This design was run with modified .lib files in place of the original ASAP7 PDK's. Gate delays, capacitances and power were changed (see the excerpt below), so these are not the results of the original ASAP7. The PDK's .lef, .gds and wire RC files are unchanged.

File: src/rtl/lsu_pkg.sv
// lsu_pkg: shared types for the data-side load/store unit.
//   lsu_size_e  - access size encoding as presented on req_size
//   lsu_state_e - bus sequencing FSM states
//   LSU_TIMEOUT_DEFAULT - default bus watchdog limit in cycles
package lsu_pkg;

  typedef enum logic [1:0] {
    SZ_BYTE = 2'd0,
    SZ_HALF = 2'd1,
    SZ_WORD = 2'd2,
    SZ_RSVD = 2'd3
  } lsu_size_e;

  typedef enum logic [2:0] {
    ST_IDLE    = 3'd0,
    ST_BUS_RD  = 3'd1,
    ST_RD_WAIT = 3'd2,
    ST_BUS_WR  = 3'd3,
    ST_RESP    = 3'd4
  } lsu_state_e;

  localparam int unsigned LSU_TIMEOUT_DEFAULT = 256;

endpackage

File: src/rtl/lsu_lane.sv
// lsu_lane: combinational lane steering for the load/store unit.
// Ports:
//   size       in  access size
//   is_signed  in  sign-extend sub-word loads
//   addr_lo    in  byte offset within the word
//   wdata      in  right-justified store data
//   rdata      in  raw bus read word
//   byteenable out lane enables (lane i = byte offset i)
//   wdata_rep  out store data replicated across lanes
//   misaligned out access cannot be issued (misaligned or reserved size)
//   rdata_ext  out aligned and extended load data
module lsu_lane
  import lsu_pkg::*;
(
  input  lsu_size_e   size,
  input  logic        is_signed,
  input  logic [1:0]  addr_lo,
  input  logic [31:0] wdata,
  input  logic [31:0] rdata,
  output logic [3:0]  byteenable,
  output logic [31:0] wdata_rep,
  output logic        misaligned,
  output logic [31:0] rdata_ext
);

  logic [31:0] shifted;

  assign shifted = rdata >> {addr_lo, 3'b000};

  always_comb begin
    byteenable = 4'b0000;
    wdata_rep  = wdata;
    misaligned = 1'b0;
    rdata_ext  = shifted;
    case (size)
      SZ_BYTE: begin
        byteenable = 4'b0001 << addr_lo;
        wdata_rep  = {4{wdata[7:0]}};
        rdata_ext  = {{24{is_signed & shifted[7]}}, shifted[7:0]};
      end
      SZ_HALF: begin
        byteenable = addr_lo[1] ? 4'b1100 : 4'b0011;
        wdata_rep  = {2{wdata[15:0]}};
        misaligned = addr_lo[0];
        rdata_ext  = {{16{is_signed & shifted[15]}}, shifted[15:0]};
      end
      SZ_WORD: begin
        byteenable = 4'b1111;
        misaligned = |addr_lo;
      end
      default: begin
        // reserved size is rejected the same way as a misaligned access
        misaligned = 1'b1;
      end
    endcase
  end

endmodule

File: src/rtl/load_store_unit.sv
// load_store_unit: data-side memory port. Turns one core load/store request
// into a single Avalon-MM transaction and returns extended load data.
// Optional feature macro: LSU_TIMEOUT_EN (bus watchdog of TIMEOUT_CYCLES).
// Ports:
//   clk, reset (sync, active-low)
//   req_*   core request: valid/write/size/signed/addr/wdata, req_ready out
//   resp_*  one-cycle completion: valid, rdata, err
//   avm_*   Avalon-MM master: address/read/write/byteenable/writedata out,
//           waitrequest/readdata/readdatavalid in
//
// state      | meaning
// ST_IDLE    | ready for a request
// ST_BUS_RD  | read command on the bus, held while waitrequest
// ST_RD_WAIT | read accepted, waiting for readdatavalid
// ST_BUS_WR  | write command on the bus, held while waitrequest
// ST_RESP    | one-cycle response to the core
module load_store_unit
  import lsu_pkg::*;
#(
  parameter int unsigned TIMEOUT_CYCLES = LSU_TIMEOUT_DEFAULT
) (
  input  logic        clk,
  input  logic        reset,
  input  logic        req_valid,
  input  logic        req_write,
  input  logic [1:0]  req_size,
  input  logic        req_signed,
  input  logic [31:0] req_addr,
  input  logic [31:0] req_wdata,
  output logic        req_ready,
  output logic        resp_valid,
  output logic [31:0] resp_rdata,
  output logic        resp_err,
  output logic [31:0] avm_address,
  output logic        avm_read,
  output logic        avm_write,
  output logic [3:0]  avm_byteenable,
  output logic [31:0] avm_writedata,
  input  logic        avm_waitrequest,
  input  logic [31:0] avm_readdata,
  input  logic        avm_readdatavalid
);

  lsu_state_e  state_q, state_d;
  lsu_size_e   size_q;
  logic        signed_q;
  logic [31:0] addr_q;
  logic [31:0] wdata_q;
  logic [31:0] rdata_q;
  logic        err_q;
  logic        timeout;

  lsu_size_e   lane_size;
  logic        lane_signed;
  logic [31:0] lane_addr;
  logic [31:0] lane_wdata_in;
  logic [3:0]  lane_be;
  logic [31:0] lane_wdata;
  logic        lane_misaligned;
  logic [31:0] lane_rdata;

  // In IDLE the lane logic checks the live request; afterwards it works on
  // the latched copy so one instance serves both accept and data phases.
  always_comb begin
    if (state_q == ST_IDLE) begin
      lane_size     = lsu_size_e'(req_size);
      lane_signed   = req_signed;
      lane_addr     = req_addr;
      lane_wdata_in = req_wdata;
    end else begin
      lane_size     = size_q;
      lane_signed   = signed_q;
      lane_addr     = addr_q;
      lane_wdata_in = wdata_q;
    end
  end

  lsu_lane u_lane (
    .size       (lane_size),
    .is_signed  (lane_signed),
    .addr_lo    (lane_addr[1:0]),
    .wdata      (lane_wdata_in),
    .rdata      (avm_readdata),
    .byteenable (lane_be),
    .wdata_rep  (lane_wdata),
    .misaligned (lane_misaligned),
    .rdata_ext  (lane_rdata)
  );

  always_comb begin
    state_d = state_q;
    case (state_q)
      ST_IDLE: begin
        if (req_valid) begin
          if (lane_misaligned) state_d = ST_RESP;
          else if (req_write)  state_d = ST_BUS_WR;
          else                 state_d = ST_BUS_RD;
        end
      end
      ST_BUS_RD: begin
        if (!avm_waitrequest) state_d = ST_RD_WAIT;
        else if (timeout)     state_d = ST_RESP;
      end
      ST_BUS_WR: begin
        if (!avm_waitrequest || timeout) state_d = ST_RESP;
      end
      ST_RD_WAIT: begin
        if (avm_readdatavalid || timeout) state_d = ST_RESP;
      end
      ST_RESP: state_d = ST_IDLE;
      default: state_d = ST_IDLE;
    endcase
  end

  always_ff @(posedge clk) begin
    if (!reset) begin
      state_q  <= ST_IDLE;
      size_q   <= SZ_BYTE;
      signed_q <= 1'b0;
      addr_q   <= '0;
      wdata_q  <= '0;
      rdata_q  <= '0;
      err_q    <= 1'b0;
    end else begin
      state_q <= state_d;
      case (state_q)
        ST_IDLE: begin
          if (req_valid) begin
            size_q   <= lsu_size_e'(req_size);
            signed_q <= req_signed;
            addr_q   <= req_addr;
            wdata_q  <= req_wdata;
            rdata_q  <= '0;
            err_q    <= lane_misaligned;
          end
        end
        ST_RD_WAIT: begin
          if (avm_readdatavalid) rdata_q <= lane_rdata;
          else if (timeout)      err_q   <= 1'b1;
        end
        ST_BUS_RD, ST_BUS_WR: begin
          if (avm_waitrequest && timeout) err_q <= 1'b1;
        end
        default: ;
      endcase
    end
  end

`ifdef LSU_TIMEOUT_EN
  localparam int CNT_W = $clog2(TIMEOUT_CYCLES + 1);

  logic [CNT_W-1:0] tmo_cnt_q;
  logic             in_bus;

  assign in_bus = (state_q == ST_BUS_RD) || (state_q == ST_BUS_WR) ||
                  (state_q == ST_RD_WAIT);

  // Restarts on every state change so BUS_RD and RD_WAIT each get a full
  // budget; fires on the last cycle so RESP follows TIMEOUT_CYCLES later.
  always_ff @(posedge clk) begin
    if (!reset)                tmo_cnt_q <= '0;
    else if (state_d != state_q) tmo_cnt_q <= '0;
    else if (in_bus)           tmo_cnt_q <= tmo_cnt_q + 1'b1;
  end

  assign timeout = in_bus && (tmo_cnt_q == CNT_W'(TIMEOUT_CYCLES - 1));
`else
  assign timeout = 1'b0;
`endif

  logic cmd_active;
  assign cmd_active = (state_q == ST_BUS_RD) || (state_q == ST_BUS_WR);

  assign req_ready      = reset && (state_q == ST_IDLE);
  assign resp_valid     = (state_q == ST_RESP);
  assign resp_err       = (state_q == ST_RESP) && err_q;
  assign resp_rdata     = (state_q == ST_RESP) ? rdata_q : '0;
  assign avm_read       = (state_q == ST_BUS_RD);
  assign avm_write      = (state_q == ST_BUS_WR);
  assign avm_address    = cmd_active ? {addr_q[31:2], 2'b00} : '0;
  assign avm_byteenable = cmd_active ? lane_be : '0;
  assign avm_writedata  = (state_q == ST_BUS_WR) ? lane_wdata : '0;

endmodule
File: config.mk
export PLATFORM = asap7
export DESIGN_NAME = load_store_unit
export DESIGN_NICKNAME = d
export VERILOG_FILES = /design/src/rtl/lsu_pkg.sv /design/src/rtl/lsu_lane.sv /design/src/rtl/load_store_unit.sv
export SDC_FILE = /design/constraint.sdc
export NUM_CORES = 1
export LEC_CHECK = 0
export ABC_AREA = 1
export BUFFER_PORTS_ARGS = -buffer_cell BUFx2_ASAP7_75t_R
export CAP_MARGIN = 20
export CORE_MARGIN = 2
export CORE_UTILIZATION = 60
export CORNER = TC
export DETAILED_ROUTE_END_ITERATION = 16
export PLACE_DENSITY = 0.92
export SETUP_SLACK_MARGIN = 15.0
export SYNTH_ARGS = -nofsm -noshare
export SYNTH_HDL_FRONTEND = slang
export SYNTH_HIERARCHICAL = 1
export SYNTH_MINIMUM_KEEP_SIZE = 0
export SYNTH_SLANG_ARGS = --single-unit
export TC_NLDM_LIB_FILES = /design/modified/asap7sc7p5t_AO_RVT_TT_nldm_211120.lib /design/modified/asap7sc7p5t_INVBUF_RVT_TT_nldm_220122.lib /design/modified/asap7sc7p5t_OA_RVT_TT_nldm_211120.lib /design/modified/asap7sc7p5t_SIMPLE_RVT_TT_nldm_211120.lib /design/modified/asap7sc7p5t_SEQ_RVT_TT_nldm_220123.lib
File: constraint.sdc
# times in ps, capacitances in fF
create_clock -name clk -period 470 [get_ports clk]
set_clock_uncertainty 10 [all_clocks]
set_input_delay 47 -clock clk [delete_from_list [all_inputs] [get_ports clk]]
set_output_delay 47 -clock clk [all_outputs]
set_load 0.5 [all_outputs]
File: asap7_excerpts/config.mk
# Some lines of asap7/config.mk
# The design's config.mk overrides what is set with ?=.
export DONT_USE_CELLS          = *x1p*_ASAP7* *xp*_ASAP7*
export DONT_USE_CELLS          += SDF* ICG*
export IO_PLACER_H             ?= M4
export IO_PLACER_V             ?= M5
export MIN_ROUTING_LAYER       ?= M2
export MIN_CLK_ROUTING_LAYER   ?= M4
export MAX_ROUTING_LAYER       ?= M7
File: asap7_excerpts/tech.lef
# Some lines of asap7/lef/asap7_tech_1x_201209.lef
LAYER M2
  TYPE ROUTING ;
  DIRECTION HORIZONTAL ;
  WIDTH 0.018 ;
  PITCH 0.045 0.036 ;
END M2
LAYER M3
  TYPE ROUTING ;
  DIRECTION VERTICAL ;
  PITCH 0.036 ;
  WIDTH 0.018 ;
END M3
LAYER M4
  TYPE ROUTING ;
  DIRECTION HORIZONTAL ;
  PITCH 0.048 ;
  WIDTH 0.024 ;
END M4
LAYER M5
  TYPE ROUTING ;
  DIRECTION VERTICAL ;
  PITCH 0.048 ;
  WIDTH 0.024 ;
END M5
LAYER M6
  TYPE ROUTING ;
  DIRECTION HORIZONTAL ;
  PITCH 0.064 ;
  WIDTH 0.032 ;
END M6
LAYER M7
  TYPE ROUTING ;
  DIRECTION VERTICAL ;
  PITCH 0.064 ;
  WIDTH 0.032 ;
  TYPE ROUTING ;
  DIRECTION VERTICAL ;
END M7
# Some lines of asap7/lef/asap7sc7p5t_28_R_1x_220121a.lef
SITE asap7sc7p5t
  CLASS CORE ;
  SIZE 0.054 BY 0.270 ;
END asap7sc7p5t
File: asap7_excerpts/setRC.tcl
# Some lines of asap7/setRC.tcl
# Resistance in kohm and capacitance in fF, per um of wire. Final timing uses extracted values instead.
set_layer_rc -layer M2 -resistance 4.62311E-02 -capacitance 1.84542E-01
set_layer_rc -layer M3 -resistance 3.63251E-02 -capacitance 1.53955E-01
set_layer_rc -layer M4 -resistance 2.03083E-02 -capacitance 1.89434E-01
set_layer_rc -layer M5 -resistance 1.93005E-02 -capacitance 1.71593E-01
set_layer_rc -layer M6 -resistance 1.18619E-02 -capacitance 1.76146E-01
set_layer_rc -layer M7 -resistance 1.25311E-02 -capacitance 1.47030E-01
set_wire_rc -signal -resistance 3.23151E-02 -capacitance 1.73323E-01
set_wire_rc -clock -resistance 5.13971E-02 -capacitance 1.44549E-01
File: asap7_excerpts/modified/cells.lib
/* Modified .lib (not the original ASAP7 values) */
/* An excerpt, not the whole library; the values are the modified ones that the flow read. It holds,
   for a selection of cell families, the type with the most instances after synthesis of the first
   run. It also covers part of the worst setup path after synthesis of the first run. Some of that
   path's arcs have their delay table, with only the index points near the path's slews and loads.
   Of an arc's conditions, only those that set its delay on the path are kept. Further tables are
   examples, with their first few index points only. All files have the units and conditions of the
   first. Everything else is left out. */
/* /design/modified/asap7sc7p5t_AO_RVT_TT_nldm_211120.lib (modified) */
library (asap7sc7p5t_AO_RVT_TT_nldm_211120) {
  delay_model : table_lookup;
  capacitive_load_unit (1,ff);
  leakage_power_unit : "1pW";
  time_unit : "1ps";
  voltage_unit : "1V";
  nom_voltage : 0.7;
  lu_table_template (delay_template_7x7_x1) {
    variable_1 : input_net_transition;
    variable_2 : total_output_net_capacitance;
  }
  power_lut_template (power_template_7x7_x1) {
    variable_1 : input_transition_time;
    variable_2 : total_output_net_capacitance;
  }
  cell (AO221x1_ASAP7_75t_R) {
    area : 0.1458;
    pin (Y) {
      direction : output;
      function : "(A1 * A2) + (B1 * B2) + (C)";
      max_capacitance : 46.08;
      timing () {
        related_pin : "A2";
        timing_sense : positive_unate;
        timing_type : combinational;
        when : "(A1 * !B1 * !B2 * !C)";
        cell_rise (delay_template_7x7_x1) {
          index_1 ("20, 40");
          index_2 ("0.72, 1.44");
          values ( \
            "18.3062, 20.5998", \
            "21.1298, 23.4114" \
          );
        }
      }
    }
    pin (A1) {
      direction : input;
      capacitance : 0.410562;
      rise_capacitance : 0.404481;
      fall_capacitance : 0.410562;
    }
    pin (A2) {
      direction : input;
      capacitance : 0.380717;
      rise_capacitance : 0.378791;
      fall_capacitance : 0.380717;
    }
    pin (B1) {
      direction : input;
      capacitance : 0.450517;
      rise_capacitance : 0.450351;
      fall_capacitance : 0.450517;
    }
    pin (B2) {
      direction : input;
      capacitance : 0.42191;
      rise_capacitance : 0.42191;
      fall_capacitance : 0.417082;
    }
    pin (C) {
      direction : input;
      capacitance : 0.419042;
      rise_capacitance : 0.413469;
      fall_capacitance : 0.419042;
    }
  }
  cell (AOI21x1_ASAP7_75t_R) {
    area : 0.11664;
    leakage_power () {
      value : 133.307;
    }
    pin (Y) {
      direction : output;
      function : "(!A1 * !B) + (!A2 * !B)";
      max_capacitance : 23.04;
      internal_power () {
        related_pin : "B";
        when : "(!A1 * !A2)";
        rise_power (power_template_7x7_x1) {
          index_1 ("5, 10, 20");
          index_2 ("0.36, 0.72");
          values ( \
            "0.147121, 0.14941", \
            "0.143789, 0.146636", \
            "0.143637, 0.143602" \
          );
        }
      }
    }
    pin (A1) {
      direction : input;
      capacitance : 0.967892;
      rise_capacitance : 0.955982;
      fall_capacitance : 0.967892;
    }
    pin (A2) {
      direction : input;
      capacitance : 0.838061;
      rise_capacitance : 0.838061;
      fall_capacitance : 0.837345;
    }
    pin (B) {
      direction : input;
      capacitance : 0.986902;
      rise_capacitance : 0.986902;
      fall_capacitance : 0.985188;
    }
  }
}
/* /design/modified/asap7sc7p5t_INVBUF_RVT_TT_nldm_220122.lib (modified) */
library (asap7sc7p5t_INVBUF_RVT_TT_nldm_211120) {
  lu_table_template (delay_template_7x7_x1) {
    variable_1 : input_net_transition;
    variable_2 : total_output_net_capacitance;
  }
  cell (BUFx2_ASAP7_75t_R) {
    area : 0.0729;
    leakage_power () {
      value : 139.155;
    }
    pin (Y) {
      direction : output;
      function : "A";
      max_capacitance : 92.16;
      timing () {
        related_pin : "A";
        timing_sense : positive_unate;
        timing_type : combinational;
        cell_rise (delay_template_7x7_x1) {
          index_1 ("5, 10, 20");
          index_2 ("1.44, 2.88, 5.76, 11.52");
          values ( \
            "11.4832, 13.7314, 17.7828, 25.539", \
            "12.6886, 14.8896, 19.0152, 26.7252", \
            "14.8792, 17.0951, 21.1285, 28.8367" \
          );
        }
        cell_fall (delay_template_7x7_x1) {
          index_1 ("10, 20");
          index_2 ("1.44, 2.88, 5.76, 11.52");
          values ( \
            "13.5034, 15.5605, 19.087, 25.5718", \
            "15.969, 17.9688, 21.4504, 28.0035" \
          );
        }
      }
    }
    pin (A) {
      direction : input;
      capacitance : 0.411395;
      rise_capacitance : 0.411395;
      fall_capacitance : 0.411357;
    }
  }
  cell (INVx1_ASAP7_75t_R) {
    area : 0.04374;
    leakage_power () {
      value : 40.927;
    }
    pin (Y) {
      direction : output;
      function : "!A";
      max_capacitance : 46.08;
      timing () {
        related_pin : "A";
        timing_sense : negative_unate;
        timing_type : combinational;
        cell_rise (delay_template_7x7_x1) {
          index_1 ("5, 10, 20");
          index_2 ("0.72, 1.44");
          values ( \
            "5.45665, 7.77459", \
            "6.87249, 9.17656", \
            "9.15863, 12.0622" \
          );
        }
      }
    }
    pin (A) {
      direction : input;
      capacitance : 0.440149;
      rise_capacitance : 0.440149;
      fall_capacitance : 0.439949;
    }
  }
}
/* /design/modified/asap7sc7p5t_OA_RVT_TT_nldm_211120.lib (modified) */
library (asap7sc7p5t_OA_RVT_TT_nldm_211120) {
  lu_table_template (delay_template_7x7_x1) {
    variable_1 : input_net_transition;
    variable_2 : total_output_net_capacitance;
  }
  cell (OAI21x1_ASAP7_75t_R) {
    area : 0.11664;
    leakage_power () {
      value : 156.895;
    }
    pin (Y) {
      direction : output;
      function : "(!A1 * !A2) + (!B)";
      max_capacitance : 46.08;
      timing () {
        related_pin : "A1";
        timing_sense : negative_unate;
        timing_type : combinational;
        cell_rise (delay_template_7x7_x1) {
          index_1 ("5, 10");
          index_2 ("0.72, 1.44, 2.88");
          values ( \
            "10.7449, 13.7087, 19.5907", \
            "12.3225, 15.3161, 21.2352" \
          );
        }
      }
    }
    pin (A1) {
      direction : input;
      capacitance : 1.00116;
      rise_capacitance : 1.00116;
      fall_capacitance : 0.987345;
    }
    pin (A2) {
      direction : input;
      capacitance : 0.857247;
      rise_capacitance : 0.857247;
      fall_capacitance : 0.85718;
    }
    pin (B) {
      direction : input;
      capacitance : 1.12562;
      rise_capacitance : 1.1237;
      fall_capacitance : 1.12562;
    }
  }
}
/* /design/modified/asap7sc7p5t_SIMPLE_RVT_TT_nldm_211120.lib (modified) */
library (asap7sc7p5t_SIMPLE_RVT_TT_nldm_211120) {
  lu_table_template (delay_template_7x7_x1) {
    variable_1 : input_net_transition;
    variable_2 : total_output_net_capacitance;
  }
  power_lut_template (power_template_7x7_x1) {
    variable_1 : input_transition_time;
    variable_2 : total_output_net_capacitance;
  }
  cell (AND3x1_ASAP7_75t_R) {
    area : 0.08748;
    leakage_power () {
      value : 76.5776;
    }
    pin (Y) {
      direction : output;
      function : "(A * B * C)";
      max_capacitance : 46.08;
      timing () {
        related_pin : "C";
        timing_sense : positive_unate;
        timing_type : combinational;
        cell_rise (delay_template_7x7_x1) {
          index_1 ("5, 10");
          index_2 ("0.72, 1.44");
          values ( \
            "15.6121, 18.1237", \
            "16.2705, 18.7779" \
          );
        }
      }
    }
    pin (A) {
      direction : input;
      capacitance : 0.507189;
      rise_capacitance : 0.506628;
      fall_capacitance : 0.507189;
    }
    pin (B) {
      direction : input;
      capacitance : 0.475593;
      rise_capacitance : 0.475593;
      fall_capacitance : 0.465347;
    }
    pin (C) {
      direction : input;
      capacitance : 0.474969;
      rise_capacitance : 0.474969;
      fall_capacitance : 0.463778;
    }
  }
  cell (NAND2x1_ASAP7_75t_R) {
    area : 0.08748;
    leakage_power () {
      value : 68.4266;
    }
    pin (Y) {
      direction : output;
      function : "(!A) + (!B)";
      max_capacitance : 46.08;
      internal_power () {
        related_pin : "B";
        rise_power (power_template_7x7_x1) {
          index_1 ("5, 10");
          index_2 ("0.72, 1.44");
          values ( \
            "0.133788, 0.13911", \
            "0.128524, 0.132694" \
          );
        }
      }
    }
    pin (A) {
      direction : input;
      capacitance : 0.673324;
      rise_capacitance : 0.673324;
      fall_capacitance : 0.6487;
    }
    pin (B) {
      direction : input;
      capacitance : 0.673425;
      rise_capacitance : 0.672413;
      fall_capacitance : 0.673425;
    }
  }
  cell (NAND2x2_ASAP7_75t_R) {
    area : 0.1458;
    pin (Y) {
      direction : output;
      function : "(!A) + (!B)";
      max_capacitance : 92.16;
      timing () {
        related_pin : "A";
        timing_sense : negative_unate;
        timing_type : combinational;
        cell_rise (delay_template_7x7_x1) {
          index_1 ("20, 40");
          index_2 ("2.88, 5.76");
          values ( \
            "12.7092, 16.6844", \
            "17.1927, 21.8185" \
          );
        }
      }
    }
    pin (A) {
      direction : input;
      capacitance : 1.30699;
      rise_capacitance : 1.30699;
      fall_capacitance : 1.25633;
    }
    pin (B) {
      direction : input;
      capacitance : 1.38687;
      rise_capacitance : 1.38594;
      fall_capacitance : 1.38687;
    }
  }
  cell (NOR2x1_ASAP7_75t_R) {
    area : 0.08748;
    leakage_power () {
      value : 56.6233;
    }
    pin (Y) {
      direction : output;
      function : "(!A * !B)";
      max_capacitance : 46.08;
    }
    pin (A) {
      direction : input;
      capacitance : 0.720979;
      rise_capacitance : 0.693895;
      fall_capacitance : 0.720979;
    }
    pin (B) {
      direction : input;
      capacitance : 0.73237;
      rise_capacitance : 0.73237;
      fall_capacitance : 0.730591;
    }
  }
  cell (NOR2x2_ASAP7_75t_R) {
    area : 0.1458;
    pin (Y) {
      direction : output;
      function : "(!A * !B)";
      max_capacitance : 92.16;
      timing () {
        related_pin : "A";
        timing_sense : negative_unate;
        timing_type : combinational;
        cell_rise (delay_template_7x7_x1) {
          index_1 ("10, 20, 40");
          index_2 ("2.88, 5.76");
          values ( \
            "10.2425, 14.472", \
            "12.2535, 16.5149", \
            "15.0836, 20.1247" \
          );
        }
      }
    }
    pin (A) {
      direction : input;
      capacitance : 1.39017;
      rise_capacitance : 1.3411;
      fall_capacitance : 1.39017;
    }
    pin (B) {
      direction : input;
      capacitance : 1.4766;
      rise_capacitance : 1.4766;
      fall_capacitance : 1.47133;
    }
  }
  cell (OR3x1_ASAP7_75t_R) {
    area : 0.08748;
    leakage_power () {
      value : 100.762;
    }
    pin (Y) {
      direction : output;
      function : "(A) + (B) + (C)";
      max_capacitance : 46.08;
      timing () {
        related_pin : "A";
        timing_sense : positive_unate;
        timing_type : combinational;
        cell_rise (delay_template_7x7_x1) {
          index_1 ("5, 10, 20");
          index_2 ("0.72, 1.44, 2.88");
          values ( \
            "7.71673, 9.4917, 12.8648", \
            "8.68863, 10.4602, 13.8387", \
            "10.3561, 12.132, 15.5142" \
          );
        }
      }
    }
    pin (A) {
      direction : input;
      capacitance : 0.408141;
      rise_capacitance : 0.408141;
      fall_capacitance : 0.406694;
    }
    pin (B) {
      direction : input;
      capacitance : 0.381613;
      rise_capacitance : 0.373803;
      fall_capacitance : 0.381613;
    }
    pin (C) {
      direction : input;
      capacitance : 0.38181;
      rise_capacitance : 0.373271;
      fall_capacitance : 0.38181;
    }
  }
  cell (TIELOx1_ASAP7_75t_R) {
    area : 0.04374;
    leakage_power () {
      value : 1.2748;
    }
    pin (L) {
      direction : output;
      function : "0";
    }
  }
}
/* /design/modified/asap7sc7p5t_SEQ_RVT_TT_nldm_220123.lib (modified) */
library (asap7sc7p5t_SEQ_RVT_TT_nldm_220123) {
  lu_table_template (delay_template_7x7) {
    variable_1 : input_net_transition;
    variable_2 : total_output_net_capacitance;
  }
  power_lut_template (passive_power_template_7x1) {
    variable_1 : input_transition_time;
  }
  cell (DFFHQNx1_ASAP7_75t_R) {
    area : 0.2916;
    leakage_power () {
      value : 259.603;
    }
    pin (QN) {
      direction : output;
      function : "IQN";
      max_capacitance : 46.08;
      timing () {
        related_pin : "CLK";
        timing_sense : non_unate;
        timing_type : rising_edge;
        cell_fall (delay_template_7x7) {
          index_1 ("5, 10");
          index_2 ("1.44, 2.88");
          values ( \
            "54.1731, 63.071", \
            "56.0322, 64.9309" \
          );
        }
      }
    }
    pin (CLK) {
      direction : input;
      capacitance : 0.488978;
      rise_capacitance : 0.488701;
      fall_capacitance : 0.488978;
      internal_power () {
        when : "(!D * !QN)";
        fall_power (passive_power_template_7x1) {
          index_1 ("5, 10");
          values ( \
            "0.453331, 0.45062" \
          );
        }
      }
    }
    pin (D) {
      direction : input;
      capacitance : 0.575587;
      rise_capacitance : 0.575587;
      fall_capacitance : 0.572377;
    }
    ff (IQN,IQNN) {
      clocked_on : "CLK";
      next_state : "!D";
    }
  }
}
Results with the modified .lib:
# ---- Word level (Yosys, flattened, before mapping)
# Cells that the tools add are included.
dict set report classes {
  eq_ne 10
  n_shift 2
  n_mux 23
  bitwise 2
  reduce_logical 10
}
# operator n
set op_table {}
lappend op_table {{32-bit 2-to-1 mux} 6}
lappend op_table {{32-bit one-hot mux with 2 select lines} 3}
lappend op_table {{32-bit by 5-bit right shift with 32-bit output} 1}
lappend op_table {{3-bit 2-to-1 mux} 5}
lappend op_table {{3-bit one-hot mux with 4 select lines} 1}
lappend op_table {{4-bit one-hot mux with 3 select lines} 1}
lappend op_table {{4-bit 2-to-1 mux} 2}
lappend op_table {{2-bit inequality test, second input constant} 4}
lappend op_table {{3-bit by 2-bit == test with 1-bit output, second input constant} 2}
lappend op_table {{2-bit 2-to-1 mux} 3}
lappend op_table {{4-bit AND reduction} 1}
lappend op_table {{1-bit by 2-bit left shift with 4-bit output, first input constant} 1}
lappend op_table {{3-bit by 1-bit == test with 1-bit output, second input constant} 1}
lappend op_table {{3-bit == test, second input constant} 1}
lappend op_table {{3-bit zero test} 1}
lappend op_table {{1-bit one-hot mux with 3 select lines} 1}
lappend op_table {{3-bit AND reduction} 1}
lappend op_table {{1-bit bitwise AND} 2}
lappend op_table {{2-bit by 1-bit == test with 1-bit output, second input constant} 1}
lappend op_table {{2-bit == test, second input constant} 1}
lappend op_table {{1-bit logical AND} 2}
lappend op_table {{2-bit zero test} 1}
lappend op_table {{2-bit AND reduction} 1}
lappend op_table {{2-bit nonzero test} 1}
lappend op_table {{other kinds (3)} 3}
dict set report totals {
  regBits 103
}

# ---- Logic depth before layout (Yosys ltp)
# Gate-level depths: netlist of the first run.
dict set report logic_depth {
  word_depth 7
  depth_mapped 16
}

# ---- Hierarchy
# Netlist of the first run, hierarchy kept.
# module n_inst cells_each area_per_inst_um2 seq_area_each_um2
set by_module_without_submodules {}
lappend by_module_without_submodules {load_store_unit 1 642 86.372 30.035}
lappend by_module_without_submodules {lsu_lane 1 245 26.084 0.000}

# ---- Worst setup path before layout of the first run
# No wires, ideal clock.
dict set report synth_timing {
  path_type {register -> output}
  start {register state_q[2]}
  end {output avm_writedata[28]}
  t_arrival_ps 219.4
  required_time_ps 413.0
  slack_ps 193.6
  stages_incl_launch_ff 11
  n_path_buf 4
  cell_sequence {DFFHQNx1 NAND2x2 NOR2x2 BUFx3 BUFx2 AO21x1 NOR2x2 BUFx2 AO221x1 BUFx2 AND3x1}
}
dict set report synth_between {
  elab_chain_len 5
  word_cells_on_any_way 8
  cone_classes {2 x eq/ne; 4 x mux; 2 x reduce/logical}
}
# element line
set synth_rtl {}
lappend synth_rtl {{from (decl)} load_store_unit.sv:44} ;# lsu_state_e state_q, state_d;
lappend synth_rtl {{from (signal assigned)} load_store_unit.sv:125} ;# state_q <= state_d;
lappend synth_rtl {{3-bit zero test *} load_store_unit.sv:65} ;# if (state_q == ST_IDLE) begin
lappend synth_rtl {{2-bit 2-to-1 mux *} load_store_unit.sv:65}
lappend synth_rtl {{named net lane_size[0]} load_store_unit.sv:53} ;# lsu_size_e lane_size;
lappend synth_rtl {{2-bit by 1-bit == test with 1-bit output / 2-bit zero test (equally long branches)} lsu_lane.sv:35} ;# case (size)
lappend synth_rtl {{32-bit one-hot mux with 2 select lines *} lsu_lane.sv:35}
lappend synth_rtl {{named net lane_wdata[28]} load_store_unit.sv:58} ;# logic [31:0] lane_wdata;
lappend synth_rtl {{32-bit 2-to-1 mux *} load_store_unit.sv:182} ;# assign avm_writedata = (state_q == ST_BUS_WR) ? lane_wdata : '0;
lappend synth_rtl {{to (decl)} load_store_unit.sv:38} ;# output logic [31:0] avm_writedata,
# Mark *: on every way through the listed nets, which the timed path passes. The rest lies on a longest branch.

# ---- Worst setup path after layout of the first run
dict set report layout_timing {
  start {register state_q[1]}
  end {output avm_writedata[27]}
}
dict set report layout_between {
  word_cells_on_any_way 8
  cone_classes {2 x eq/ne; 4 x mux; 2 x reduce/logical}
}
# element line
set layout_rtl {}
lappend layout_rtl {{3-bit zero test} load_store_unit.sv:65}
lappend layout_rtl {{32-bit 2-to-1 mux} load_store_unit.sv:65}
lappend layout_rtl {{named net lane_wdata_in[27]} load_store_unit.sv:56} ;# logic [31:0] lane_wdata_in;
lappend layout_rtl {{32-bit one-hot mux with 2 select lines} lsu_lane.sv:35}
lappend layout_rtl {{named net lane_wdata[27]} load_store_unit.sv:58}
lappend layout_rtl {{32-bit 2-to-1 mux} load_store_unit.sv:182}
# The timed path passes the listed nets, and every way through them passes these cells.

# ---- The excerpt's cells in the synthesized netlist of the first run
# cell n area_um2
set synth_cell_usage {}
lappend synth_cell_usage {AOI21x1 125 14.580}
lappend synth_cell_usage {DFFHQNx1 103 30.035}
lappend synth_cell_usage {NAND2x1 96 8.398}
lappend synth_cell_usage {NOR2x1 78 6.823}
lappend synth_cell_usage {AND3x1 76 6.648}
lappend synth_cell_usage {OAI21x1 67 7.815}
lappend synth_cell_usage {BUFx2 58 4.228}
lappend synth_cell_usage {INVx1 57 2.493}
lappend synth_cell_usage {AO221x1 8 1.166}
lappend synth_cell_usage {OR3x1 8 0.700}
lappend synth_cell_usage {NAND2x2 5 0.729}
lappend synth_cell_usage {NOR2x2 2 0.292}
lappend synth_cell_usage {TIELOx1 1 0.044}
lappend synth_cell_usage {{types not in the excerpt (19)} 203 28.504}
lappend synth_cell_usage {{all cells} 887 112.456}

# ---- Slew, load and delay along the worst setup path after synthesis of the first run
# No wires, ideal clock.
dict set report synth_launch {
  path_type {register -> output}
  launch_clock_arrival_ps 0.0
}
# cell pins edge_in_out in_slew_ps load_fF cell_delay_ps t_out_ps
set synth_arcs {}
lappend synth_arcs {DFFHQNx1 {CLK -> QN} {rise -> fall} 0.0 2.11 56.4 56.4}
lappend synth_arcs {NAND2x2 {A -> Y} {fall -> rise} 31.7 4.96 18.5 74.9}
lappend synth_arcs {NOR2x2 {B -> Y} {rise -> fall} 22.1 3.07 11.7 86.6}
lappend synth_arcs {BUFx3 {A -> Y} {fall -> fall} 12.7 6.29 17.4 103.9}
lappend synth_arcs {BUFx2 {A -> Y} {fall -> fall} 12.5 4.91 18.6 122.6}
lappend synth_arcs {AO21x1 {A2 -> Y} {fall -> fall} 14.0 3.03 18.7 141.3}
lappend synth_arcs {NOR2x2 {A -> Y} {fall -> rise} 15.3 3.20 11.8 153.1}
lappend synth_arcs {BUFx2 {A -> Y} {rise -> rise} 14.2 8.04 23.0 176.0}
lappend synth_arcs {AO221x1 {A2 -> Y} {rise -> rise} 26.0 0.41 18.2 194.2}
lappend synth_arcs {BUFx2 {A -> Y} {rise -> rise} 6.9 0.47 10.5 204.7}
lappend synth_arcs {AND3x1 {C -> Y} {rise -> rise} 4.5 0.50 14.8 219.4}
dict set report synth_path_end {
  t_arrival_ps 219.4
  required_time_ps 413.0
  slack_ps 193.6
}

Results with the modified .lib:
==> results of run 1 <==
-- power by group --
part	leakage [nW]	switching [W]	internal [W]	total (W)
registers	26.1	0.0000444	0.000292	0.000337
logic	71.3	0.000551	0.000260	0.000812
clock network	1.91	0.0000973	0.0000481	0.000145
total	99.3	0.000693	0.000601	0.00129
-- cell usage after synthesis (all sizes together) --
| master | number | area share [%] |
|---|---|---|
| AO221 | 8 | 1.0 |
| NAND3 | 21 | 4.6 |
| OA21 | 1 | 0.091 |
| NOR3 | 4 | 0.57 |
| AND3 | 76 | 5.9 |
| AO21 | 73 | 5.7 |
| AO31 | 33 | 6.8 |
| OAI21 | 67 | 6.9 |
| OR4 | 1 | 0.091 |
| AOI22 | 1 | 0.13 |
| AO22 | 8 | 0.93 |
| OR3 | 8 | 0.62 |
| TIELO | 1 | 0.039 |
| BUF | 103 | 8.9 |
| NOR2 | 80 | 6.3 |
| AND2 | 12 | 0.93 |
| AOI21 | 125 | 13 |
| INV | 61 | 2.5 |
| DFFHQN | 103 | 27 |
| NAND2 | 101 | 8.1 |
-- worst max path at each step --
stage | from | to | slack, ps | depth (start not counted)
after global placement | state_q[1] | rdata_q[8] | 126 | 11
after detailed placement | state_q[1] | rdata_q[10] | 120 | 11
after floorplan | state_q[2] | avm_writedata[28] | 194 | 10
after CTS | state_q[1] | avm_writedata[12] | 74 | 9
after global routing | state_q[1] | avm_writedata[27] | 52 | 10
final | state_q[1] | avm_writedata[27] | 67 | 10
-- per-layer routing --
layer	vias up	track usage (%)	wire (um)
M5	2	4.79	191
M3	587	18.0	1170
M7	-	0	0
M6	0	0	0
M2	4382	19.8	885
M4	147	6.01	386
M1	3236	-	-
-- registers in the layout, summed over array words and instances (netlist names) --
| signal | count |
|---|---|
| addr_q | 32 |
| err_q | 1 |
| rdata_q | 32 |
| signed_q | 1 |
| size_q | 2 |
| state_q | 3 |
| wdata_q | 32 |
-- metrics by stage --
stage	area [um2]	util (%)	total power [W]
after floorplan	112	-	0.00117
after global placement	122	66.2	0.00113
after detailed placement	122	66.2	0.00114
after CTS	124	67.3	0.00128
after global routing	124	67.6	0.00135
final	124	67.6	0.00129
-- repair_timing --
action	4_1_cts	5_1_grt
hold buffers	0	3
endpoints found under the hold margin	0	3
setup endpoints to repair	0	0
-- worst register-to-register path, stage delays in order, from the launching register on --
cell and delay, ps:
DFFHQNx1 80, INVx3 40, NOR2x2 36, NOR2x1 11
AO21x1 15, BUFx3 28, NAND2x1 18, NAND3x1 16
NAND3x2 40, NAND2x2 29, NAND2x1 8, AOI21x1 7
-- cells by family (layout without fill, tap and decap cells) --
logic type	after synthesis	in the layout
flops	103	103
other cells	1	2
compound gates	316	316
simple gates	303	303
buf+inv	164	299
-- final cells by class --
cell class,instances,area share (%)
Multi-Input combinational cell,619,56.0
Sequential cell,103,24.2
Timing Repair Buffer,222,13.5
Tap cell,100,2.35
Inverter,61,2.25
Clock inverter,7,0.963
Clock buffer,9,0.740
Tie cell,2,0.0704
==> summary.md, run 1 <==
| Metric | Value |
|---|---|
| Worst path max stage delay | 82 ps |
| CTS tree | built |
| Largest family of logic cells by synthesized area | compound AO/OA/AOI/OAI gates |
| Placement row count | 50 |
| Area fraction in and, or, nand and nor cells after synthesis | ~27% |
| Classification of the worst-slack hold path | in2reg |
| Shortest clock period the worst path allows after layout | around 400 ps |
| Transition time at the pin with the least slew margin | 269 ps |
| Worst-skew pair later-pin latency | 43 ps |
| Pre-CTS worst setup slack | approximately 120 ps |
| Final critical-path setup slack | 67.1 ps |
| Arithmetic-cell share of the synthesized area counting full adders, half adders and majority gates | 0% |
| Gate count after technology mapping | around 890 |
| # Max-Cap Violations | 0 |
| Post-route insts no fill | between 1000 and 1500 |
| Hold path start | req_addr[5] |
| Clock root buffer | BUFx4 |
| Routed wire per std cell | 2.35 um |
| Worst supply voltage drop on vdd | between 0.003 and 0.004 V |
| Total wire length after detailed routing | ~2600 um |
| Htree depth | 3 |
| Largest net degree at the start of global routing | between 70 and 80 |
| Max transition margin | around 16% |
| Reg-to-reg slack, setup | about 120 ps |
| Final count of pins violating max slew | 0 |
| Total CTS buffers | 9 |
| Critical path, cell by cell | INVx3 > NOR2x2 > BUFx3 > NOR2x1 > AO21x1 > NAND2x1 > INVx1 > AO221x1 > AND3x1 > BUFx2 |
| Result of the run | finished, final reports clean |
| Overall die area | between 300 and 400 um2 |
| I/O Buffers | roughly 210 |
| Number of vias in the routed layout | between 8000 and 9000 |
| Post-Route Hold Slack | 2.27 ps |
| Buffer levels on the longest clock path | 2 |
| Reg clk slew, reported paths | 23 ps |
| Cell family with the largest share of critical-path delay | buffers and inverters |
| Height of the chip | 17.7 um |
| Layout filler cell count | around 1000 |
| Weighted congestion reported at the end of routability-driven placement | ~0.6 |
| Post-synthesis compound-gate area fraction | between 30 and 40% |
| Setup TNS | 0 ps |
| Initial Util | between 60% and 70% |
| Final clock period utilization by the worst path | 85.7% |
| Xor and xnor fraction of the mapped netlist area | 0% |
| Area of the multi-input gates | 69.5 um2 |
| Number of global-route vias before repair | slightly below 8000 |
| Core Footprint | 184 um2 |
| Worst path arrival time | between 300 and 400 ps |
| Warnings from Yosys | 33 |
| Leakage | 99.3 nW |
| Antenna diode instance count | 0 |
| Worst-case reg-to-reg path depth | 11 |
| Final setup vio count | 0 |
| Top-Level Pins | 210 |
| Cell with the largest stage delay on the worst path | DFFHQNx1 |
| GRT Util Overall | under 10% |
| Vias per Instance | ~7.4 |
| Overall die width | 17.7 um |
| Number of resized instances in the post-cts repair step | 0 |
| Most used cells in the layout excluding fill and tap cells | BUFx2 (210), AOI21x1 (125), DFFHQNx1 (103) |
| Netlist area before placement | 112 um2 |
| Bufs and invs on worst path | 4 |
| Estimated wirelength of the detail-placed design | 2000 um |
| Final Hold Fails | 0 |
| Kind of launch point of the worst setup path | flop |
| Category of the most critical setup path | reg2out |
| Worst min-delay path endpoint | addr_q[5] |
| DRC violation total after the first TritonRoute iteration | approximately 260 |
| Detailed-routing iteration count for the pre-antenna-repair pass | 4 |
| Sequential element share of the synthesized area | roughly a quarter |
| Post-DRT Antenna Nets | 0 |
| Area growth from synthesis to final layout | 10.4% |
| CTS Sinks | ~100 |
| Critical Path Sink Type | primary output |
| Mean cell area of the mapped netlist | ~0.13 um2 |
| Wire length of the first global-routing pass | 4050 um |
| Critical path fanouts, max | 65 |
| Number of distinct library cells after synthesis | 32 |
| Number of setup buffers added after CTS | 0 |
| Worst hold stages | 3 |
| Fmax achieved | 2480 MHz |
| Register area | about 30 um2 |
| Fin nets | 1123 |
| Fraction of layout cells with a size suffix above 1 | roughly 30% |
| Placed Cells | about 1100 |
| Total of flip-flops plus latches after synthesis | 103 |
| Power Dens Cells | around 10000 nW/um2 |
| Data required time at the worst endpoint | 413 ps |
| Worst reg2reg endpoint | rdata_q[14] |
| Final routed DRC violation total | 0 |
| Unrepaired setup endpoints after global routing | false |
| Leading cell type in the layout, fill and taps excluded | BUFx2 |
| Total congestion overflow | 0 |
| Origin of the critical flop-to-flop path | state_q[1] |
Note: power is estimated with default switching activity, not from simulation.
==> inputs of run 2 (changes only) <==
- CTS_CLUSTER_SIZE: default -> 25
- RECOVER_POWER: default -> 25
Results with the modified .lib:
==> summary.md, run 2 (synthesized netlist as in run 1, its figures left out) <==
| Metric | Value |
|---|---|
| Total congestion overflow | 0 |
| Layout filler cell count | between 900 and 1000 |
| Final Hold Fails | 0 |
| Category of the most critical setup path | reg2out |
| Antenna diode instance count | 0 |
| Post-DRT Antenna Nets | 0 |
| CTS tree | built |
| Share of total power in combinational logic | ~63% |
| Clock root buffer | BUFx4 |
| Area of the multi-input gates | between 60 and 70 um2 |
| Vias per Instance | 7.42 |
| Shortest clock period the worst path allows after layout | between 400 and 500 ps |
| Total wire length after detailed routing | 2640 um |
| Number of global-route vias before repair | around 7700 |
| Max transition margin | between 15 and 20% |
| Most used cells in the layout excluding fill and tap cells | BUFx2 (214), AOI21x1 (125), DFFHQNx1 (103) |
| Detail Route M4 WL | between 300 and 400 um |
| Fraction of layout cells with a size suffix above 1 | 30.2% |
| CTS Sinks | between 100 and 150 |
| Register area | roughly 30 um2 |
| Worst-case reg-to-reg path depth | 11 |
| Placement row count | 50 |
| Non-Filler Cell Area, Final | 124 um2 |
| Critical path fanouts, max | 65 |
| Unrepaired setup endpoints after global routing | false |
| Largest net degree at the start of global routing | 73 |
| Buffer levels on the longest clock path | 2 |
| Weighted congestion reported at the end of routability-driven placement | 0.609 |
| Routed wire per std cell | ~2.4 um |
| Overall die width | about 18 um |
| Switching part of the total | a little over half |
| Sum of routed wire segments on M2 | about 900 um |
| Placed instance area | roughly 120 um2 |
| Final routed DRC violation total | 0 |
| Core Footprint | roughly 180 um2 |
| Setup TNS | 0 ps |
| Detailed-routing iteration count for the pre-antenna-repair pass | 6 |
| Classification of the worst-slack hold path | in2reg |
| Hold path start | req_addr[5] |
| Worst hold stages | 3 |
| Worst reg2reg endpoint | rdata_q[14] |
| Internal cell power | approximately 0.0006 W |
| GRT Util Overall | approximately a tenth |
| Switching Power | around 0.00069 W |
| Worst-skew pair later-pin latency | roughly 43 ps |
| Number of resized instances in the post-cts repair step | 0 |
| Critical Path Sink Type | primary output |
| I/O Buffers | 207 |
| Worst min-delay path endpoint | addr_q[5] |
| Largest registers | addr_q (32), rdata_q (32), wdata_q (32) |
| Final clock period utilization by the worst path | between 80% and 90% |
| Reg-to-reg slack, setup | 92 ps |
| Final setup vio count | 0 |
| Initial Util | between 60 and 70% |
| Reg clk slew, reported paths | between 20 and 25 ps |
| Kind of launch point of the worst setup path | flop |
| Power, Total | 0.00129 W |
| Sequential Power Share | a little over a quarter |
| Wire length of the first global-routing pass | 4050 um |
| Area growth from synthesis to final layout | 10.3% |
| Overall die area | approximately 310 um2 |
| Origin of the critical flop-to-flop path | state_q[1] |
| Worst path arrival time | between 300 and 400 ps |
| Height of the chip | approximately 18 um |
| Fin nets | roughly 1100 |
| Total CTS buffers | 9 |
| Htree depth | 3 |
| Power Dens Cells | 10400 nW/um2 |
| Clock share of power | about 11% |
| Data required time at the worst endpoint | slightly above 400 ps |
| Final count of pins violating max slew | 0 |
| Leading cell type in the layout, fill and taps excluded | BUFx2 |
| Leakage | approximately 99 nW |
| Top-Level Pins | 210 |
| Fmax achieved | about 2400 MHz |
| Worst supply voltage drop on vdd | 0.00384 V |
| Number of vias in the routed layout | 8330 |
| Transition time at the pin with the least slew margin | approximately 270 ps |
| # Max-Cap Violations | 0 |
| Estimated wirelength of the detail-placed design | about 2000 um |
| DRC violation total after the first TritonRoute iteration | roughly 270 |
| M3 Wirelength | roughly 1200 um |
| Result of the run | finished, final reports clean |
run 2: cell types whose count changed in the layout (fill, tap and decap cells not counted):
| cell | change |
|---|---|
| BUFx6f | -1 |
| NOR2x1 | +1 |
| NOR2x2 | -1 |
| BUFx2 | +4 |
| BUFx3 | -3 |
run 2: layer usage:
layer	up-vias	track usage, %	part of all wire [%]
M1	3233	-	-
M2	4375	19.8	33
M3	572	18.0	45
M4	148	6.01	15
M5	2	4.79	7.3
M6	0	0	0
M7	-	0	0
run 2: what timing repair did:
item / in CTS / in global routing
setup buffers: 0 / 0
hold buffers: 0 / 3
endpoints found under the hold margin: 0 / 3
run 2: worst max-delay path by stage:
stage,startpoint,to,slack (ps),cells after the start
detailed placement,state_q[1],rdata_q[10],120,11
finish,state_q[1],avm_writedata[27],50,10
global route,state_q[1],avm_writedata[27],33,10
CTS,state_q[1],avm_writedata[12],74,9
floorplan,state_q[2],avm_writedata[28],194,10
global placement,state_q[1],rdata_q[8],126,11
run 2: per-stage QoR:
stage               worst slack (ps)  hold slack (ps)  util, %  instances
floorplan                        194             37.3        -        888
global placement                 126             38.6     66.2       1103
detailed placement               120             39.1     66.2       1103
CTS                             73.9             1.24     67.3       1119
global route                    33.3            0.242     67.5       1123
finish                          50.5             2.74     67.5       1123
run 2: final cells by class:
class | instances | share of cell area, %
clock buffers | 9 | 0.741
tie cells | 2 | 0.0705
repair buffers | 222 | 13.4
inverters | 61 | 2.26
flip-flops and latches | 103 | 24.2
clock inverters | 7 | 0.964
well taps | 100 | 2.35
multi-input cells | 619 | 56.0
run 2: power groups by stage:
stage | logic [W] | registers (W) | clock network, W
final | 0.000809 | 0.000337 | 0.000145
after global routing | 0.000853 | 0.000341 | 0.000153
after CTS | 0.000798 | 0.000337 | 0.000146
after detailed placement | 0.000796 | 0.000346 | 0
after global placement | 0.000785 | 0.000344 | 0
after floorplan | 0.000830 | 0.000338 | 0
run 2: worst max-delay path: stages (launching register included):
cell      delay, ps
DFFHQNx1         81
INVx3            33
NOR2x1           44
BUFx3            56
NOR2x1           16
AO21x1           15
NAND2x1           7
INVx1             8
AO221x1          19
AND3x1           11
BUFx2            13
==> inputs of run 3 (changes only) <==
- CORE_MARGIN: 2 -> 1
- CORE_UTILIZATION: 60 -> 35
- PLACE_DENSITY: 0.92 -> 0.61
Results with the modified .lib:
==> summary.md, run 3 (synthesized netlist as in run 1, its figures left out) <==
| Metric | Value |
|---|---|
| Total CTS buffers | 9 |
| Wire length of the first global-routing pass | ~4100 um |
| Final setup vio count | 0 |
| Fin nets | 1154 |
| Classification of the worst-slack hold path | in2reg |
| Total congestion overflow | 0 |
| Area growth from synthesis to final layout | 13.4% |
| Data required time at the worst endpoint | between 400 and 500 ps |
| Category of the most critical setup path | reg2out |
| Transition time at the pin with the least slew margin | 245 ps |
| Number of setup buffers added after CTS | 0 |
| Kind of launch point of the worst setup path | flop |
| Final count of pins violating max slew | 0 |
| Critical path fanouts, max | between 60 and 70 |
| I/O Buffers | slightly above 200 |
| Origin of the critical flop-to-flop path | state_q[1] |
| Power Dens Cells | between 10000 and 15000 nW/um2 |
| Largest net degree at the start of global routing | 73 |
| Post-CTS Hold Fix Bufs | 25 |
| Number of resized instances in the post-cts repair step | 0 |
| Initial Util | 35.3% |
| Leading cell type in the layout, fill and taps excluded | BUFx2 |
| Placed Cells | approximately 1100 |
| Top-Level Pins | between 200 and 250 |
| Estimated wirelength of the detail-placed design | 1950 um |
| Placed instance area | roughly 120 um2 |
| Detailed-routing iteration count for the pre-antenna-repair pass | 6 |
| Worst reg2reg endpoint | rdata_q[9] |
| Reg-to-reg slack, setup | between 80 and 90 ps |
| Worst-case reg-to-reg path depth | 11 |
| Worst-skew pair later-pin latency | between 40 and 50 ps |
| DRC violation total after the first TritonRoute iteration | ~180 |
| GRT Util Overall | under 10% |
| Shortest clock period the worst path allows after layout | about 430 ps |
| Height of the chip | between 15 and 20 um |
| Number of vias in the routed layout | between 8000 and 9000 |
| Routed wire per std cell | about 2.3 um |
| Worst hold stages | 3 |
| Fmax achieved | ~2300 MHz |
| Non-Filler Cell Area, Final | 128 um2 |
| Reg clk slew, reported paths | approximately 24 ps |
| Unrepaired setup endpoints after global routing | false |
| CTS tree | built |
| Setup TNS | 0 ps |
| Core Footprint | about 320 um2 |
| Critical Path Sink Type | primary output |
| Placement row count | 66 |
| Final Hold Fails | 0 |
| CTS Sinks | 103 |
| Final clock period utilization by the worst path | just over 90% |
| Htree depth | 3 |
| Fraction of layout cells with a size suffix above 1 | approximately 32% |
| Most used cells in the layout excluding fill and tap cells | BUFx2 (244), AOI21x1 (125), DFFHQNx1 (103) |
| Post-DRT Antenna Nets | 0 |
| Post-route insts no fill | between 1000 and 1500 |
| GRT M3 Usage | between 10% and 20% |
| Most used routing layer in global routing | M2 |
| Global routing M2 resource utilization | between 10% and 20% |
| Leakage | ~100 nW |
| Max transition margin | 23.5% |
| Buffer levels on the longest clock path | 2 |
| Antenna diode instance count | 0 |
| Final routed DRC violation total | 0 |
| Hold path start | req_addr[27] |
| Overall die area | about 400 um2 |
| Overall die width | ~20 um |
| # Max-Cap Violations | 0 |
| Clock root buffer | BUFx4 |
| Global-route M4 utilization | under 10% |
| Weighted congestion reported at the end of routability-driven placement | between 0.5 and 0.6 |
| Worst path arrival time | around 370 ps |
| Vias per Instance | between 6 and 7 |
| Total wire length after detailed routing | about 2700 um |
| Largest registers | addr_q (32), rdata_q (32), wdata_q (32) |
| Number of global-route vias before repair | 7789 |
| Worst supply voltage drop on vdd | about 0.0046 V |
| Result of the run | finished, final reports clean |
| Worst min-delay path endpoint | addr_q[27] |
run 3: worst max path at each step:
stage                from                 to  cells past startpoint
2_1_floorplan  state_q[2]  avm_writedata[28]                     10
3_3_place_gp   state_q[1]   avm_writedata[9]                     11
3_5_place_dp   state_q[1]        rdata_q[10]                     11
4_1_cts        state_q[1]  avm_byteenable[1]                     11
5_1_grt        state_q[1]  avm_byteenable[1]                     11
6_report       state_q[1]  avm_byteenable[3]                     11
run 3: worst max-delay path: stages (launching register included):
cell      delay, ps
DFFHQNx1         81
INVx3            38
NOR2x2           29
BUFx6f           23
NOR2x1           12
AO21x1           15
BUFx3            27
INVx2            20
NOR2x1           16
AO21x1           11
AND3x1           15
BUFx2            12
run 3: layout make-up:
type / count / area [um2]
timing repair buffer: 253 / 18.9
multi-input combinational: 619 / 69.5
clock buffer: 11 / 1.24
fill: 1649 / 191
tie: 2 / 0.0875
clock inverter: 5 / 1.08
tap: 132 / 3.85
inverter: 61 / 2.80
sequential: 103 / 30.0
run 3: metal layers:
layer / vias to the layer above / wire, um / part of all wire, %
M3: 464 / 1180 / 44
M4: 121 / 308 / 12
M7: - / 0 / 0
M6: 0 / 0 / 0
M1: 3294 / - / -
M5: 0 / 142 / 5.3
M2: 4384 / 1040 / 39
run 3: stage by stage:
stage,hold WS [ps],total power (W),setup WS (ps),util (%)
after floorplan,37.3,0.00117,194,-
after global placement,38.5,0.00115,103,38.5
after detailed placement,38.7,0.00117,97.1,38.6
after CTS,0.0998,0.00133,42.9,39.9
after global routing,0.0910,0.00139,19.2,40.0
final,3.06,0.00132,41.3,40.0
run 3: report_power, final:
part	internal, W	switching [W]
sequential	0.000292	0.0000428
clock	0.0000621	0.0000995
combinational	0.000268	0.000555
total	0.000622	0.000697
